File: config.mk
export PLATFORM = ihp-sg13g2
export DESIGN_NAME = logic_unit_nbit
export DESIGN_NICKNAME = d
export VERILOG_FILES = /design/src/rtl/alu_pkg.sv /design/src/rtl/logic_core_nbit.sv /design/src/rtl/logic_unit_nbit.sv
export SDC_FILE = /design/constraint.sdc
export NUM_CORES = 1
export LEC_CHECK = 0
export BUFFER_PORTS_ARGS = -buffer_cell sg13g2_buf_2
export CAP_MARGIN = 30
export CORE_MARGIN = 17
export CORE_UTILIZATION = 55
export DETAILED_ROUTE_END_ITERATION = 16
export PLACE_DENSITY_LB_ADDON = 0.1
export SLEW_MARGIN = 30
export SYNTH_ARGS = -nofsm -noshare
export SYNTH_HDL_FRONTEND = slang
export SYNTH_SLANG_ARGS = --single-unit
File: constraint.sdc
create_clock -name clk -period 1.7 [get_ports clk]
set_input_delay 0.34 -clock clk [delete_from_list [all_inputs] [get_ports clk]]
set_output_delay 0.34 -clock clk [all_outputs]
set_load 0.1 [all_outputs]
File: src/rtl/alu_pkg.sv
// Shared ALU definitions: bitwise op codes used by the logic unit and the
// ALU decode stage, plus a helper for the result status flags.
package alu_pkg;

  localparam logic [2:0] OP_AND  = 3'b000;
  localparam logic [2:0] OP_OR   = 3'b001;
  localparam logic [2:0] OP_XOR  = 3'b010;
  localparam logic [2:0] OP_NAND = 3'b011;
  localparam logic [2:0] OP_NOR  = 3'b100;
  localparam logic [2:0] OP_XNOR = 3'b101;
  localparam logic [2:0] OP_NOT  = 3'b110;
  localparam logic [2:0] OP_PASS = 3'b111;

  // Status flags that travel with every registered result.
  typedef struct packed {
    logic zero;
    logic all_ones;
    logic parity;
  } flags_t;

endpackage

File: src/rtl/logic_core_nbit.sv
// Combinational bitwise core: applies one of eight ops to a and x and derives
// the zero / all-ones / parity flags from the result.
module logic_core_nbit
  import alu_pkg::*;
#(
  parameter int WIDTH = 8
) (
  input  logic [WIDTH-1:0] a,
  input  logic [WIDTH-1:0] x,
  input  logic [2:0]       op,
  output logic [WIDTH-1:0] result,
  output logic             zero,
  output logic             all_ones,
  output logic             parity
);

  // Op decode; every encoding is defined so no default path is reachable.
  always_comb begin
    result = '0;
    case (op)
      OP_AND:  result = a & x;
      OP_OR:   result = a | x;
      OP_XOR:  result = a ^ x;
      OP_NAND: result = ~(a & x);
      OP_NOR:  result = ~(a | x);
      OP_XNOR: result = ~(a ^ x);
      OP_NOT:  result = ~a;
      OP_PASS: result = a;
      default: result = '0;
    endcase
  end

  // Flags are taken from the freshly computed result so they always match it.
  always_comb begin
    zero     = (result == '0);
    all_ones = (result == {WIDTH{1'b1}});
    parity   = ^result;
  end

endmodule

File: src/rtl/logic_unit_nbit.sv
// Registered N-bit logic unit: one-beat-per-cycle valid/ready pipeline stage
// around logic_core_nbit, with a chaining accumulator and a saturating count
// of accepted beats.
module logic_unit_nbit
  import alu_pkg::*;
#(
  parameter int WIDTH = 8,
  parameter int CNT_W = 16
) (
  input  logic             clk,
  input  logic             rst_n,
  input  logic             in_valid,
  output logic             in_ready,
  input  logic [WIDTH-1:0] a,
  input  logic [WIDTH-1:0] b,
  input  logic [2:0]       op,
  input  logic             acc_sel,
  input  logic             acc_clr,
  output logic             out_valid,
  input  logic             out_ready,
  output logic [WIDTH-1:0] out,
  output logic             zero,
  output logic             all_ones,
  output logic             parity,
  output logic [WIDTH-1:0] acc,
  output logic [CNT_W-1:0] txn_cnt
);

  localparam logic [CNT_W-1:0] CNT_MAX = {CNT_W{1'b1}};

  logic             out_valid_q, out_valid_d;
  logic [WIDTH-1:0] out_q, out_d;
  flags_t           flags_q, flags_d;
  logic [WIDTH-1:0] acc_q, acc_d;
  logic [CNT_W-1:0] cnt_q, cnt_d;

  logic             accept;
  logic [WIDTH-1:0] x_sel;
  logic [WIDTH-1:0] core_result;
  flags_t           core_flags;

  // The stage can take a beat when empty or when its result leaves this cycle.
  always_comb begin
    in_ready = !out_valid_q || out_ready;
    accept   = in_valid && in_ready;
    x_sel    = acc_sel ? acc_q : b;
  end

  logic_core_nbit #(
    .WIDTH (WIDTH)
  ) u_core (
    .a        (a),
    .x        (x_sel),
    .op       (op),
    .result   (core_result),
    .zero     (core_flags.zero),
    .all_ones (core_flags.all_ones),
    .parity   (core_flags.parity)
  );

  // Next-state: load on accept, drain on ready, clear of acc wins over update.
  always_comb begin
    out_valid_d = out_valid_q;
    out_d       = out_q;
    flags_d     = flags_q;
    acc_d       = acc_q;
    cnt_d       = cnt_q;

    if (accept) begin
      out_valid_d = 1'b1;
      out_d       = core_result;
      flags_d     = core_flags;
      acc_d       = core_result;
      if (cnt_q != CNT_MAX) begin
        cnt_d = cnt_q + CNT_W'(1);
      end
    end else if (out_ready) begin
      out_valid_d = 1'b0;
    end

    if (acc_clr) begin
      acc_d = '0;
    end
  end

  // State registers with synchronous active-low reset; a pending result is dropped.
  always_ff @(posedge clk) begin
    if (!rst_n) begin
      out_valid_q <= 1'b0;
      out_q       <= '0;
      flags_q     <= '0;
      acc_q       <= '0;
      cnt_q       <= '0;
    end else begin
      out_valid_q <= out_valid_d;
      out_q       <= out_d;
      flags_q     <= flags_d;
      acc_q       <= acc_d;
      cnt_q       <= cnt_d;
    end
  end

  // Registered outputs.
  always_comb begin
    out_valid = out_valid_q;
    out       = out_q;
    zero      = flags_q.zero;
    all_ones  = flags_q.all_ones;
    parity    = flags_q.parity;
    acc       = acc_q;
    txn_cnt   = cnt_q;
  end

endmodule

File: ihp-sg13g2_excerpts/config.mk
# From ihp-sg13g2/config.mk (excerpt)
# The design's config.mk overrides what is set with ?=.
export DONT_USE_CELLS += \
sg13g2_lgcp_1 \
sg13g2_sighold \
sg13g2_slgcp_1 \
sg13g2_dfrbp_2
export IO_PLACER_V ?= Metal2
export IO_PLACER_H ?= Metal3
export MIN_ROUTING_LAYER    ?= Metal2
export MAX_ROUTING_LAYER    ?= Metal5
File: ihp-sg13g2_excerpts/tech.lef
# From ihp-sg13g2/lef/sg13g2_tech.lef (excerpt)
LAYER Metal1
  TYPE ROUTING ;
  DIRECTION HORIZONTAL ;
  PITCH 0.42 ;
  WIDTH 0.16 ;
END Metal1
LAYER Metal2
  TYPE ROUTING ;
  DIRECTION VERTICAL ;
  PITCH 0.48 ;
  WIDTH 0.20 ;
END Metal2
LAYER Metal3
  TYPE ROUTING ;
  DIRECTION HORIZONTAL ;
  PITCH 0.42 ;
  WIDTH 0.20 ;
END Metal3
LAYER Metal4
  TYPE ROUTING ;
  DIRECTION VERTICAL ;
  PITCH 0.48 ;
  WIDTH 0.20 ;
END Metal4
LAYER Metal5
  TYPE ROUTING ;
  DIRECTION HORIZONTAL ;
  PITCH 0.42 ;
  WIDTH 0.20 ;
END Metal5
# From ihp-sg13g2/lef/sg13g2_stdcell.lef (excerpt)
SITE CoreSite
  CLASS CORE ;
  SIZE 0.48 BY 3.78 ;
END CoreSite
File: ihp-sg13g2_excerpts/setRC.tcl
# From ihp-sg13g2/setRC.tcl (excerpt)
# kohm/um and pF/um, for estimates until the routed wires are extracted.
set_layer_rc -layer Metal2 -resistance 2.53519E-03 -capacitance 1.69121E-04
set_layer_rc -layer Metal3 -resistance 1.54329E-03 -capacitance 1.82832E-04
set_layer_rc -layer Metal4 -resistance 6.31424E-04 -capacitance 1.66454E-04
set_layer_rc -layer Metal5 -resistance 6.84051E-04 -capacitance 8.57431E-05
set_wire_rc -signal -resistance 2.07259E-03 -capacitance 1.73072E-04
set_wire_rc -clock -resistance 2.48603E-03 -capacitance 1.44812E-04
File: ihp-sg13g2_excerpts/cells.lib
/* Excerpt of the cell library that the flow read, with its values unchanged. Cells: for some kinds
   of gate, the type with the most total area after synthesis (run 1). Some cells of the worst setup
   path after synthesis (run 1) are included. Delay tables are given for some arcs of that path, cut
   to the rows and columns near its slews and loads. Where several tables fit an arc's edges, the
   slowest sets its delay; tables that set no delay on this path are left out. Everything else is
   left out. */
/* ihp-sg13g2/lib/sg13g2_stdcell_typ_1p20V_25C.lib */
library (sg13g2_stdcell_typ_1p20V_25C) {
  delay_model : table_lookup;
  capacitive_load_unit (1,pf);
  leakage_power_unit : "1pW";
  time_unit : "1ns";
  voltage_unit : "1V";
  input_threshold_pct_fall : 50;
  input_threshold_pct_rise : 50;
  nom_temperature : 25;
  nom_voltage : 1.2;
  output_threshold_pct_fall : 50;
  output_threshold_pct_rise : 50;
  slew_lower_threshold_pct_fall : 20;
  slew_lower_threshold_pct_rise : 20;
  slew_upper_threshold_pct_fall : 80;
  slew_upper_threshold_pct_rise : 80;
  operating_conditions (sg13g2_stdcell_typ_1p20V_25C) {
    process : 1;
    temperature : 25;
    voltage : 1.2;
  }
  lu_table_template (TIMING_DELAY_7x7ds1) {
    variable_1 : input_net_transition;
    variable_2 : total_output_net_capacitance;
  }
  cell (sg13g2_a221oi_1) {
    area : 14.5152;
    cell_leakage_power : 157.856;
    pin (Y) {
      direction : "output";
      function : "!((A1*A2)+(B1*B2)+C1)";
    }
    pin (A1) {
      direction : "input";
      capacitance : 0.00296655;
      rise_capacitance : 0.00294125;
      fall_capacitance : 0.00299185;
    }
    pin (A2) {
      direction : "input";
      capacitance : 0.00300247;
      rise_capacitance : 0.00305076;
      fall_capacitance : 0.00295419;
    }
    pin (B1) {
      direction : "input";
      capacitance : 0.00292453;
      rise_capacitance : 0.00291621;
      fall_capacitance : 0.00293285;
    }
    pin (B2) {
      direction : "input";
      capacitance : 0.00302059;
      rise_capacitance : 0.00308525;
      fall_capacitance : 0.00295594;
    }
    pin (C1) {
      direction : "input";
      capacitance : 0.0028559;
      rise_capacitance : 0.00293337;
      fall_capacitance : 0.00277843;
    }
  }
  cell (sg13g2_dfrbpq_1) {
    area : 48.9888;
    cell_leakage_power : 510.516;
    pin (Q) {
      direction : "output";
      function : "IQ";
      timing () {
        related_pin : "CLK";
        timing_sense : non_unate;
        timing_type : rising_edge;
        cell_rise (TIMING_DELAY_7x7ds1) {
          index_1 ("0.0186, 0.0966, 0.174");
          index_2 ("0.0648, 0.108, 0.18");
          values ( \
            "0.336742, 0.456284, 0.655461", \
            "0.374646, 0.494267, 0.693571", \
            "0.400172, 0.519756, 0.718981" \
          );
        }
      }
    }
    pin (CLK) {
      direction : "input";
      capacitance : 0.00276968;
      rise_capacitance : 0.00296935;
      fall_capacitance : 0.00253673;
    }
    pin (D) {
      direction : "input";
      capacitance : 0.00141962;
      rise_capacitance : 0.00140953;
      fall_capacitance : 0.00142972;
    }
    pin (RESET_B) {
      direction : "input";
      capacitance : 0.00508666;
      rise_capacitance : 0.00509659;
      fall_capacitance : 0.00507838;
    }
    ff (IQ,IQN) {
      clear : "RESET_B'";
      clocked_on : "CLK";
      next_state : "D";
    }
  }
  cell (sg13g2_nand2_1) {
    area : 7.2576;
    cell_leakage_power : 81.2456;
    pin (Y) {
      direction : "output";
      function : "!(A*B)";
      timing () {
        related_pin : "B";
        timing_sense : negative_unate;
        timing_type : combinational;
        cell_rise (TIMING_DELAY_7x7ds1) {
          index_1 ("0.3294, 0.6408, 1.263");
          index_2 ("0.001, 0.0234");
          values ( \
            "0.0840519, 0.222351", \
            "0.106256, 0.301444", \
            "0.131124, 0.403961" \
          );
        }
      }
    }
    pin (A) {
      direction : "input";
      capacitance : 0.00288593;
      rise_capacitance : 0.00292764;
      fall_capacitance : 0.00284422;
    }
    pin (B) {
      direction : "input";
      capacitance : 0.00297812;
      rise_capacitance : 0.00309603;
      fall_capacitance : 0.0028602;
    }
  }
  cell (sg13g2_nor2_1) {
    area : 7.2576;
    cell_leakage_power : 82.9235;
    pin (Y) {
      direction : "output";
      function : "!(A+B)";
      timing () {
        related_pin : "A";
        timing_sense : negative_unate;
        timing_type : combinational;
        cell_fall (TIMING_DELAY_7x7ds1) {
          index_1 ("0.174, 0.3294");
          index_2 ("0.001, 0.0234, 0.039");
          values ( \
            "0.0665129, 0.158645, 0.202051", \
            "0.0866908, 0.21205, 0.267323" \
          );
        }
      }
    }
    pin (A) {
      direction : "input";
      capacitance : 0.00304068;
      rise_capacitance : 0.00301218;
      fall_capacitance : 0.00306918;
    }
    pin (B) {
      direction : "input";
      capacitance : 0.00291906;
      rise_capacitance : 0.00299277;
      fall_capacitance : 0.00284534;
    }
  }
  cell (sg13g2_xnor2_1) {
    area : 14.5152;
    cell_leakage_power : 194.767;
    pin (Y) {
      direction : "output";
      function : "!(A^B)";
      timing () {
        related_pin : "B";
        timing_sense : positive_unate;
        timing_type : combinational;
        when : "A";
        cell_fall (TIMING_DELAY_7x7ds1) {
          index_1 ("0.0186, 0.0966");
          index_2 ("0.001, 0.0234, 0.039");
          values ( \
            "0.0719399, 0.16319, 0.226812", \
            "0.103958, 0.197621, 0.261463" \
          );
        }
      }
    }
    pin (A) {
      direction : "input";
      capacitance : 0.00562179;
      rise_capacitance : 0.00565498;
      fall_capacitance : 0.0055886;
    }
    pin (B) {
      direction : "input";
      capacitance : 0.00508831;
      rise_capacitance : 0.00510961;
      fall_capacitance : 0.00506701;
    }
  }
}
== Use of the excerpt's cells after synthesis (run 1) ==
Cells by type
  dfrbpq_1: count 36, area 1763.6 um^2
  nor2_1: count 38, area 275.8 um^2
  xnor2_1: count 16, area 232.2 um^2
  nand2_1: count 30, area 217.7 um^2
  a221oi_1: count 14, area 203.2 um^2
  types not in the excerpt (28): count 140, area 1603.3 um^2
  all cells: count 274, area 4295.9 um^2

== Cell delays on the worst setup path before layout (run 1) ==
OpenSTA, ideal clock, no wires.
Launch
  kind: register to register
  launch clock arrival: 0.0000 ns
Arcs
  dfrbpq_1: pins CLK->Q, edge in and out rise->rise, slew at the input 0.0000 ns, fanout 2, output load 0.1031 pF, arc delay 0.4338 ns
  nand2b_1: pins B->Y, edge in and out rise->fall, slew at the input 0.4228 ns, fanout 4, output load 0.1084 pF, arc delay 0.6635 ns
  nand2_1: pins B->Y, edge in and out fall->rise, slew at the input 0.6302 ns, fanout 8, output load 0.0227 pF, arc delay 0.2931 ns
  nor2_1: pins A->Y, edge in and out rise->fall, slew at the input 0.2342 ns, fanout 8, output load 0.0243 pF, arc delay 0.1822 ns
  and2_1: pins B->X, edge in and out fall->fall, slew at the input 0.1293 ns, fanout 3, output load 0.0104 pF, arc delay 0.1317 ns
  and3_1: pins C->X, edge in and out fall->fall, slew at the input 0.0450 ns, fanout 1, output load 0.0051 pF, arc delay 0.0928 ns
  xnor2_1: pins B->Y, edge in and out fall->fall, slew at the input 0.0384 ns, fanout 1, output load 0.0028 pF, arc delay 0.0876 ns
  nor2_1: pins B->Y, edge in and out fall->rise, slew at the input 0.0835 ns, fanout 1, output load 0.0014 pF, arc delay 0.0571 ns
End of the path
  data arrival time: 1.9418 ns
  required time: 1.5764 ns
  slack: -0.3654 ns

==> run metrics, run 1 <==
I/O pin cnt=between 60 and 70; slowest cell delay on critical path=0.24 ns; clock tree sinks=36; Syn Area/Cell=between 15 and 20 µm²; WL final=8180 µm; Metal3 usage=a little over a tenth; gr busiest metal=Metal2; Netlist cell types=33; htree depth=3; final setup violation count=0; Setup CP Type=primary input to register; CTS root buf=buf_4; worst-path maximum fanout=8; wire length per cell=20.4 µm; initial antenna violation count=0; Hold Fails Final Rpt=0; Post-synth top cells=nor2_1, dfrbpq_1, nand2_1, a21oi_1, a22oi_1; Die Wd=122 µm; Pre-antenna DRT Iters=4; Residual DRC=0; Synth area leaders=dfrbpq_1, nor2_1, xnor2_1; row count=22; RSZ-0062 raised after global routing=no; area delta synth->final=23.0%; ratio of cells with drive above 1 in the final layout=23.8%; Max Cap Violations=0; Gates resized, CTS repair=0; Die Height=around 120 µm; GRT Total Usage=approximately 8%; Post CTS Setup Buffer Count=0; P_leak=~150 nW; fillers=371; via count=approximately 2200; period utilization=87.6%; Initial Util=around three fifths; Metal2 Use GR=22.2%; vias in the first global route=2182; Final min period=1.49 ns; Max VDD drop=3.01 mV; routed vias/inst=approximately 5.5; Main synth FF type=dfrbpq_1; tap cells=0; Max Root-Sink Buffers=2; CP endpoint kind=register; Metal4 Usage GRT=0%; count leader, synth=nor2_1; crit path launch type=primary input; Worst Hold Class=primary input to register; hold_buf cts=0; CP dominant cell by count=xnor2_1; final slew viol count=0; antenna viol nets, final=0; RePlAce Congestion=0.473; Post-Syn Area=4300 µm²; area share of the largest cell type after synthesis=41.1%; Starting DRT DRC Count=123; clk slew on worst S/H paths=0.04 ns; Design Power=between 1.5 and 2 mW; total gr overflow=0; Yosys Warn Count=1; Nets=423; PD cells=~380 nW/µm²; I/O Buffers=61; WP data required=1.80 ns; die area=15000 µm²; cell taking the most area after synthesis=dfrbpq_1; max-fanout violation count=0; worst skew pair latency=0.22 ns; sequential element share of the synthesized area=41.1%; number of buffers created by CTS=9; Core Box Area=about 7300 µm²; # diodes=0; outcome=finished, final reports clean; critical-path cell list=buf_2, mux2_2, nor2_1, mux2_1, a22oi_1, xnor2_1, xnor2_1, xnor2_1, a21oi_1; register bit total from synthesis=36; Worst Tran Pin Value=0.239 ns; largest net degree at the start of global routing=9; slew margin rel.=between 90% and 100%; Clock Skew=0.00467 ns; first-pass GRT wire length=approximately 13000 µm; Max Freq=671 MHz; Mapped Cells=274; post-DP HPWL=6700 µm; CTS tree=done; Arr. time, crit path=1.59 ns; Final Util=72.4%; slowest CP cell=mux2_2
[report_power, final]
part	switching, mW	total (mW)	internal (mW)
sequential	0.0144	1.20	1.18
clock	0.188	0.388	0.201
combinational	0.261	0.398	0.137
total	0.463	1.98	1.52
[path summary, 6_finish.rpt]
kind / startpoint / to / slack, ns / cells after the start
worst max-delay path: acc_sel / parity$_SDFFE_PN0P_ / 0.21 / 9
worst min-delay path: rst_n / out[7]$_SDFFE_PN0P_ / 0.28 / 2
worst max register to register: txn_cnt[7]$_SDFFE_PN0P_ / txn_cnt[5]$_SDFFE_PN0P_ / 0.33 / 8
worst min register to register: out[2]$_SDFFE_PN0P_ / out[2]$_SDFFE_PN0P_ / 0.30 / 2
[sequential cells by signal, summed over array words and instances, names as in the netlist]
name and flops:
txn_cnt 16, acc 8, out 8, all_ones 1
out_valid 1, parity 1, zero 1
[kinds of logic after synthesis]
group	Yosys count	share of synthesized area, %
buffers and inverters	25	6.42
DFF	36	41.1
xor gates and xnor gates	21	7.10
AOI/OAI and AO/OA	55	14.5
muxes	16	7.10
other	1	0.169
and+or+nand+nor	120	23.7
[placed cells by master, fill, tap and decap left out, drive strengths merged, types with 2 or more instances in the layout]
cell type	count
dfrbpq	36
nand2b	6
a21o	3
a22oi	17
nor4	2
a21oi	18
a221oi	14
xnor2	16
nand4	4
nor2b	2
and2	11
inv	16
nand2	30
nor2	46
and3	5
buf	100
mux2	16
xor2	5
tiehi	36
o21ai	3
nand3	6
nor3	5
[area by class of cell]
cell class / instances / area [µm²] / share of cell area, %
multi-input cells: 212 / 2250 / 42.6
flip-flops and latches: 36 / 1770 / 33.4
repair buffers: 91 / 784 / 14.8
tie cells: 36 / 261 / 4.94
clock buffers: 9 / 131 / 2.47
inverters: 12 / 68.9 / 1.30
clock inverters: 4 / 21.8 / 0.412
[per-layer routing]
| layer | vias up | routed length [µm] |
|---|---|---|
| Metal1 | 1200 | - |
| Metal2 | 942 | 4910 |
| Metal3 | 49 | 3070 |
| Metal4 | 0 | 195 |
| Metal5 | - | 0 |
[critical path, delay by kind of cell]
kind	cells	cell delay, ns
buffers and inverters	1	0.13
AOI/OAI and AO/OA	2	0.24
and+or+nand+nor	1	0.08
muxes	2	0.41
xor gates and xnor gates	3	0.39
[through the flow]
stage	hold WS, ns	setup TNS, ns	setup slack, ns	cells	cell area [µm²]
CTS	0.266	0	0.227	400	5290
finish	0.280	0	0.211	400	5290
global route	0.259	0	0.139	400	5290
global placement	0.292	0	0.00639	387	5130
floorplan	0.443	-0.00775	-0.00775	309	4560
detailed placement	0.295	-0.0124	-0.0124	387	5130
Power figures use the tool's default switching activity.
==> run 2: changes to the inputs <==
- ABC_AREA: not set -> 1
==> run 2 against run 1 <==
  * Synthesized cell count grew 43%
  * Critical path depth increased by 4
  * Final cell count rose by 34%
  * Cell area rose by 15%
  * Die area rose by 7.8%
  * The flow now finishes with violations (negative setup slack)
  * Flip-flop and latch count is the same
  * Clock power increased by 9.3%
  * Clock-buffer cell count is 3 higher
  * Largest cell class unchanged
  * Worst hold slack gained 0.030 ns
  * Setup slack got worse by 0.27 ns
==> run metrics, run 2 <==
outcome=complete, but fails checks (was finished, final reports clean); failing checks=negative setup slack; Residual DRC=0 (unchanged); Worst Tran Pin Value=0.538 ns (was 0.239 ns); clk slew on worst S/H paths=0.04 ns (about the same); hold path cells=2 (unchanged); Metal4 WL=302 µm (was 195 µm); delay-heaviest family, CP=simple AND/OR/NAND/NOR gates (was multiplexers); worst hold start=out[6]$_SDFFE_PN0P_ (was rst_n); RePlAce Congestion=0.486 (was 0.473); Final min period=1.76 ns (was 1.49 ns); initial antenna violation count=0 (unchanged); Max Freq=569 MHz (was 671 MHz); Initial Util=56.6% (was 58.8%); routed vias/inst=5.18 (was 5.48); worst skew pair latency=0.22 ns (about the same); CTS root buf=buf_4 (unchanged); max-fanout violation count=0 (unchanged); Setup CP Type=register to register (was primary input to register); Worst Hold Class=register to register (was primary input to register); via count=2773 (was 2191); WL final=10000 µm (was 8180 µm); setup tns final=-0.192 ns (was 0 ns); slew margin rel.=78.5% (was 90.5%); commonest non-fill, non-tap cell in the layout=nand2_1 (was buf_2); Final Util=72.3% (was 72.4%); Nets=555 (was 423); Worst Hold End=out[6]$_SDFFE_PN0P_ (was out[7]$_SDFFE_PN0P_); worst-path maximum fanout=4 (was 8); Die Height=127 µm (was 122 µm); # diodes=0 (unchanged); Netlist cell types=24 (was 33); Hold Fails Final Rpt=0 (unchanged); tap cells=0 (unchanged); Synth area leaders=dfrbpq_1, nand2_1, o21ai_1 (was dfrbpq_1, nor2_1, xnor2_1); cell taking the most area after synthesis=dfrbpq_1 (unchanged); area delta synth->final=27.6% (was 23.0%); Critical path buffers and inverters=3 (was 1); total gr overflow=0 (unchanged); most frequent cells in the layout=nand2_1, buf_2, inv_1, o21ai_1, tiehi (was buf_2, nor2_1, tiehi, dfrbpq_1, nand2_1); first-pass GRT wire length=16000 µm (was 13100 µm); CP dominant cell by count=nor3_2 (was xnor2_1); area share of the largest cell type after synthesis=37.0% (was 41.1%); Post-Syn Area=4760 µm² (was 4300 µm²); WP data required=1.80 ns (about the same); final slew viol count=0 (unchanged); post-DP HPWL=7960 µm (was 6700 µm); max reg flops=16 (unchanged); PD cells=359 nW/µm² (was 375 nW/µm²); FF-to-FF End=txn_cnt[0]$_SDFFE_PN0P_ (was txn_cnt[5]$_SDFFE_PN0P_); GRT Total Usage=8.72% (was 7.82%); Clock Skew=0.00747 ns (was 0.00467 ns); Die Wd=127 µm (was 122 µm); hold_buf cts=0 (unchanged); critical-path cell list=nand2_2, nor3_2, nand4_1, buf_2, nor3_2, nand4_1, nor3_2, nand3_1, buf_4, buf_2, nand3_1, nand2_1, nor2_1 (was buf_2, mux2_2, nor2_1, mux2_1, a22oi_1, xnor2_1, xnor2_1, xnor2_1, a21oi_1); row count=24 (was 22); wire length on Metal2=5400 µm (was 4910 µm); largest net degree at the start of global routing=9 (unchanged); ratio of cells with drive above 1 in the final layout=24.1% (was 23.8%); count leader, synth=nand2_1 (was nor2_1); wire length per cell=18.8 µm (was 20.4 µm); Max VDD drop=5.88 mV (was 3.01 mV); worst reg-to-reg setup slack=-0.06 ns (was 0.33 ns); slowest cell delay on critical path=0.20 ns (was 0.24 ns); slowest CP cell=dfrbpq_2 (was mux2_2); post-route cell area=6070 µm² (was 5290 µm²); I/O pin cnt=62 (unchanged); Max Root-Sink Buffers=2 (unchanged); Pre-antenna DRT Iters=4 (unchanged); Starting DRT DRC Count=127 (was 123); Setup WS post-layout=-0.0570 ns (was 0.211 ns); clock tree sinks=36 (unchanged); Core Box Area=8400 µm² (was 7300 µm²); R2R depth=13 (was 8); number of buffers created by CTS=9 (unchanged); vias in the first global route=2825 (was 2182); Main synth FF type=dfrbpq_1 (unchanged); Max Cap Violations=0 (unchanged); die area=16100 µm² (was 15000 µm²); Crit Reg-Reg Startpoint=txn_cnt[0]$_SDFFE_PN0P_ (was txn_cnt[7]$_SDFFE_PN0P_); period utilization=103% (was 87.6%); CP endpoint kind=register (unchanged); crit path launch type=register (was primary input); I/O Buffers=61 (unchanged); sequential element share of the synthesized area=37.0% (was 41.1%); CTS tree=done (unchanged); P_leak=175 nW (was 150 nW); Yosys Warn Count=1 (unchanged); Post-synth top cells=nand2_1, o21ai_1, dfrbpq_1, inv_1, nand3_1 (was nor2_1, dfrbpq_1, nand2_1, a21oi_1, a22oi_1); htree depth=3 (unchanged); RSZ-0062 raised after global routing=yes (was no); Metal3 routed WL=4340 µm (was 3070 µm); Arr. time, crit path=1.86 ns (was 1.59 ns); placed instance area=5770 µm² (was 5130 µm²); Mapped Cells=392 (was 274); final setup violation count=9 (was 0); antenna viol nets, final=0 (unchanged); register bit total from synthesis=36 (unchanged); Syn Area/Cell=12.1 µm² (was 15.7 µm²)
[run 2: cell types whose count changed after synthesis, moves of 17 or more]
cell     before  now
nand2_1      30  129
o21ai_1       3   37
nor2_1       38   20
inv_1        10   33
a22oi_1      17    0
nand3_1       6   28
[run 2: worst reg2reg max path: stages (launching register included)]
cell and delay [ns]:
dfrbpq_2 0.20, nand2_2 0.08, nor3_2 0.13, nand4_1 0.16
buf_2 0.12, nor3_2 0.12, nand4_1 0.16, nor3_2 0.13
nand3_1 0.14, buf_4 0.12, buf_2 0.08, nand3_1 0.05
nand2_1 0.08, nor2_1 0.07
[run 2: final cells by class]
cell class	instances	area [µm²]
fillers	425	2330
repair buffers	104	943
clock inverters	4	21.8
tie cells	36	261
clock buffers	12	152
multi-input cells	307	2710
inverters	36	212
flip-flops and latches	36	1770
[run 2: kinds of logic (layout without fill, tap and decap cells)]
family	Yosys count	after routing	share of synthesized area [%]
other	1	36	0.152
AND/OR/NAND/NOR	229	229	39.4
buffers and inverters	48	156	6.82
flip-flops	36	36	37.0
XOR/XNOR	14	14	4.27
AO/OA/AOI/OAI	64	64	12.3
[run 2: worst max path at each step]
| stage | startpoint | end | slack [ns] | depth (start not counted) |
|---|---|---|---|---|
| 4_1_cts | txn_cnt[0]$_SDFFE_PN0P_ | txn_cnt[9]$_SDFFE_PN0P_ | 0.03 | 12 |
| 3_3_place_gp | op[0] | parity$_SDFFE_PN0P_ | -0.14 | 15 |
| 5_1_grt | txn_cnt[1]$_SDFFE_PN0P_ | txn_cnt[0]$_SDFFE_PN0P_ | -0.22 | 13 |
| 3_5_place_dp | op[1] | parity$_SDFFE_PN0P_ | -0.17 | 15 |
| 6_report | txn_cnt[0]$_SDFFE_PN0P_ | txn_cnt[0]$_SDFFE_PN0P_ | -0.06 | 13 |
| 2_1_floorplan | txn_cnt[1]$_SDFFE_PN0P_ | txn_cnt[9]$_SDFFE_PN0P_ | -0.17 | 12 |
[run 2: what timing repair did]
action,4_1_cts,5_1_grt
resized for setup,0,15
setup endpoints to repair,0,16
setup buffers,0,7
[run 2: metrics by stage]
step / hold WS [ns] / total power, mW / setup WS (ns) / std cells
2_1_floorplan: 0.432 / 1.62 / -0.166 / 427
3_3_place_gp: 0.293 / 1.74 / -0.142 / 512
3_5_place_dp: 0.298 / 1.75 / -0.166 / 512
4_1_cts: 0.311 / 2.18 / 0.0349 / 528
5_1_grt: 0.327 / 2.27 / -0.216 / 535
6_report: 0.310 / 2.18 / -0.0570 / 535
[run 2: power breakdown]
| part | internal, mW | switching (mW) |
|---|---|---|
| sequential | 1.20 | 0.0257 |
| combinational | 0.151 | 0.374 |
| clock | 0.221 | 0.203 |
| total | 1.58 | 0.603 |
[run 2: routing by layer]
metal / up-vias / GRT usage [%] / part of all wire, %
Metal5: - / 0 / 0
Metal4: 0 / 0 / 3.0
Metal1: 1525 / - / -
Metal2: 1190 / 21.5 / 54
Metal3: 58 / 14.2 / 43
==> run 3: changes to the inputs <==
- CORE_UTILIZATION: 55 -> 56
- CTS_CLUSTER_DIAMETER: not set -> 120
==> run 3 against run 2 <==
  * Register-to-register slack improved by 0.13 ns
  * Sequential power barely moved
  * Die area is 1.3% lower
  * Total power about the same
  * Global-route usage increased by 0.13 points
  * Worst hold slack better by 0.0012 ns
  * Critical endpoint is now txn_cnt[7]$_SDFFE_PN0P_
  * Clock-buffer cell count unchanged
  * The flow now finishes without violations
  * Critical path type unchanged
  * Fmax increased by 7.7%
==> run metrics, run 3 (synthesis gave the netlist of run 2 again) <==
worst skew pair latency=0.22 ns (about the same); Starting DRT DRC Count=139 (was 127); area delta synth->final=28.8% (was 27.6%); post-route cell area=6130 µm² (was 6070 µm²); Seq pwr share=56.3% (was 56.5%); clock tree sinks=36 (unchanged); Comb power frac=24.3% (was 24.1%); post-DP HPWL=8000 µm (was 7960 µm); final non-filler cell total=537 (was 535); Hold Fails Final Rpt=0 (unchanged); max reg flops=16 (unchanged); final slew viol count=0 (unchanged); worst reg-to-reg setup slack=0.07 ns (was -0.06 ns); worst-path maximum fanout=3 (was 4); R2R depth=14 (was 13); RePlAce Congestion=0.491 (was 0.486); placed cells=514 (was 512); CP endpoint kind=register (unchanged); tap cells=0 (unchanged); slew margin rel.=86.7% (was 78.5%); I/O Buffers=61 (unchanged); vias in the first global route=2884 (was 2825); Initial Util=59.7% (was 56.6%); routed vias/inst=5.27 (was 5.18); number of buffers created by CTS=9 (unchanged); first-pass GRT wire length=16200 µm (was 16000 µm); switching power=0.603 mW (about the same); clock power share=19.4% (was 19.5%); FF-to-FF End=txn_cnt[7]$_SDFFE_PN0P_ (was txn_cnt[0]$_SDFFE_PN0P_); CTS tree=done (unchanged); WL final=9980 µm (was 10000 µm); Max Cap Violations=0 (unchanged); Final min period=1.63 ns (was 1.76 ns); Die Wd=126 µm (was 127 µm); total gr overflow=0 (unchanged); hold_buf cts=0 (unchanged); max-fanout violation count=0 (unchanged); Worst Hold Class=register to register (unchanged); Nets=557 (was 555); period utilization=96.0% (was 103%); RSZ-0062 raised after global routing=yes (unchanged); Max Root-Sink Buffers=2 (unchanged); largest net degree at the start of global routing=9 (unchanged); CTS root buf=buf_4 (unchanged); hold path cells=2 (unchanged); # diodes=0 (unchanged); I/O pin cnt=62 (unchanged); crit path launch type=register (unchanged); htree depth=3 (unchanged); commonest non-fill, non-tap cell in the layout=nand2_1 (unchanged); Crit Reg-Reg Startpoint=txn_cnt[0]$_SDFFE_PN0P_ (unchanged); Core Box Area=7970 µm² (was 8400 µm²); die area=15900 µm² (was 16100 µm²); worst hold start=out[1]$_SDFFE_PN0P_ (was out[6]$_SDFFE_PN0P_); GRT Total Usage=8.85% (was 8.72%); Arr. time, crit path=1.74 ns (was 1.86 ns); outcome=finished, final reports clean (was complete, but fails checks); Clock Skew=0.00698 ns (was 0.00747 ns); PD cells=356 nW/µm² (was 359 nW/µm²); Worst Hold End=out[1]$_SDFFE_PN0P_ (was out[6]$_SDFFE_PN0P_); final setup violation count=0 (was 9); Die Height=126 µm (was 127 µm); Final Util=76.9% (was 72.3%); WP data required=1.81 ns (was 1.80 ns); Setup CP Type=register to register (unchanged); Pint=1.58 mW (about the same); placed instance area=5780 µm² (was 5770 µm²); ratio of cells with drive above 1 in the final layout=22.9% (was 24.1%); P_leak=148 nW (was 175 nW); Max VDD drop=6.80 mV (was 5.88 mV); clk slew on worst S/H paths=0.04 ns (about the same); Pre-antenna DRT Iters=4 (unchanged); worst hold margin=0.311 ns (was 0.310 ns); most frequent cells in the layout=nand2_1, buf_2, inv_1, o21ai_1, buf_1 (was nand2_1, buf_2, inv_1, o21ai_1, tiehi); Sw Share=27.6% (was 27.7%); fillers=387 (was 425); row count=23 (was 24); Worst Tran Pin Value=0.334 ns (was 0.538 ns); Max Freq=613 MHz (was 569 MHz); Residual DRC=0 (unchanged); initial antenna violation count=0 (unchanged); wire length per cell=18.6 µm (was 18.8 µm); antenna viol nets, final=0 (unchanged); via count=2828 (was 2773)
[run 3: worst max-delay path by stage]
stage                                       start                 endpoint  slack, ns
after floorplan           txn_cnt[1]$_SDFFE_PN0P_  txn_cnt[9]$_SDFFE_PN0P_      -0.17
after global placement                      op[1]      parity$_SDFFE_PN0P_      -0.04
after detailed placement                    op[1]      parity$_SDFFE_PN0P_       -0.1
after CTS                 txn_cnt[1]$_SDFFE_PN0P_  txn_cnt[3]$_SDFFE_PN0P_       0.02
after global routing      txn_cnt[1]$_SDFFE_PN0P_  txn_cnt[1]$_SDFFE_PN0P_      -0.04
final                     txn_cnt[0]$_SDFFE_PN0P_  txn_cnt[7]$_SDFFE_PN0P_       0.07
[run 3: final cells by class]
class                           instances  area [µm²]  share of cell area (%)
Tie cell                               36         261                    4.26
Clock buffer                           12         152                    2.49
Timing Repair Buffer                  106        1010                    16.4
Sequential cell                        36        1770                    28.9
Multi-Input combinational cell        307        2710                    44.1
Inverter                               36         212                    3.46
Clock inverter                          4        21.8                   0.355
[run 3: metal layers]
| layer | vias to the layer above | routed length (µm) | global-route usage, % | part of all wire (%) |
|---|---|---|---|---|
| Metal1 | 1535 | - | - | - |
| Metal2 | 1191 | 5040 | 21.4 | 50 |
| Metal3 | 98 | 4430 | 14.5 | 44 |
| Metal4 | 4 | 479 | 0.268 | 4.8 |
| Metal5 | - | 36 | 0 | 0.36 |
[run 3: power groups by stage]
stage	registers (mW)	clock network (mW)	logic, mW
floorplan	1.40	0	0.225
global placement	1.24	0	0.503
detailed placement	1.24	0	0.514
CTS	1.23	0.433	0.516
global route	1.23	0.473	0.578
finish	1.23	0.423	0.530
[run 3: per-stage QoR]
stage | power [mW] | setup slack [ns] | TNS, ns
6_report | 2.18 | 0.0688 | 0
5_1_grt | 2.28 | -0.0389 | -0.356
4_1_cts | 2.18 | 0.0168 | 0
3_5_place_dp | 1.76 | -0.0967 | -0.180
3_3_place_gp | 1.74 | -0.0426 | -0.0690
2_1_floorplan | 1.62 | -0.166 | -2.16
[run 3: critical path: stages (launching register included)]
cell      delay (ns)
dfrbpq_2        0.19
nand2_2         0.06
nor3_2          0.11
nand4_1         0.11
buf_2           0.11
nor3_2          0.12
nand4_1         0.18
nor3_2          0.11
nand3_1         0.09
buf_4           0.10
buf_8           0.08
buf_1           0.09
nand3_1         0.06
nand2_2         0.05
nor2_2          0.04
[run 3: timing repair]
item	in CTS	in global routing
setup buffers	3	4
setup endpoints to repair	8	15
resized for setup	2	13
pin swaps	2	6
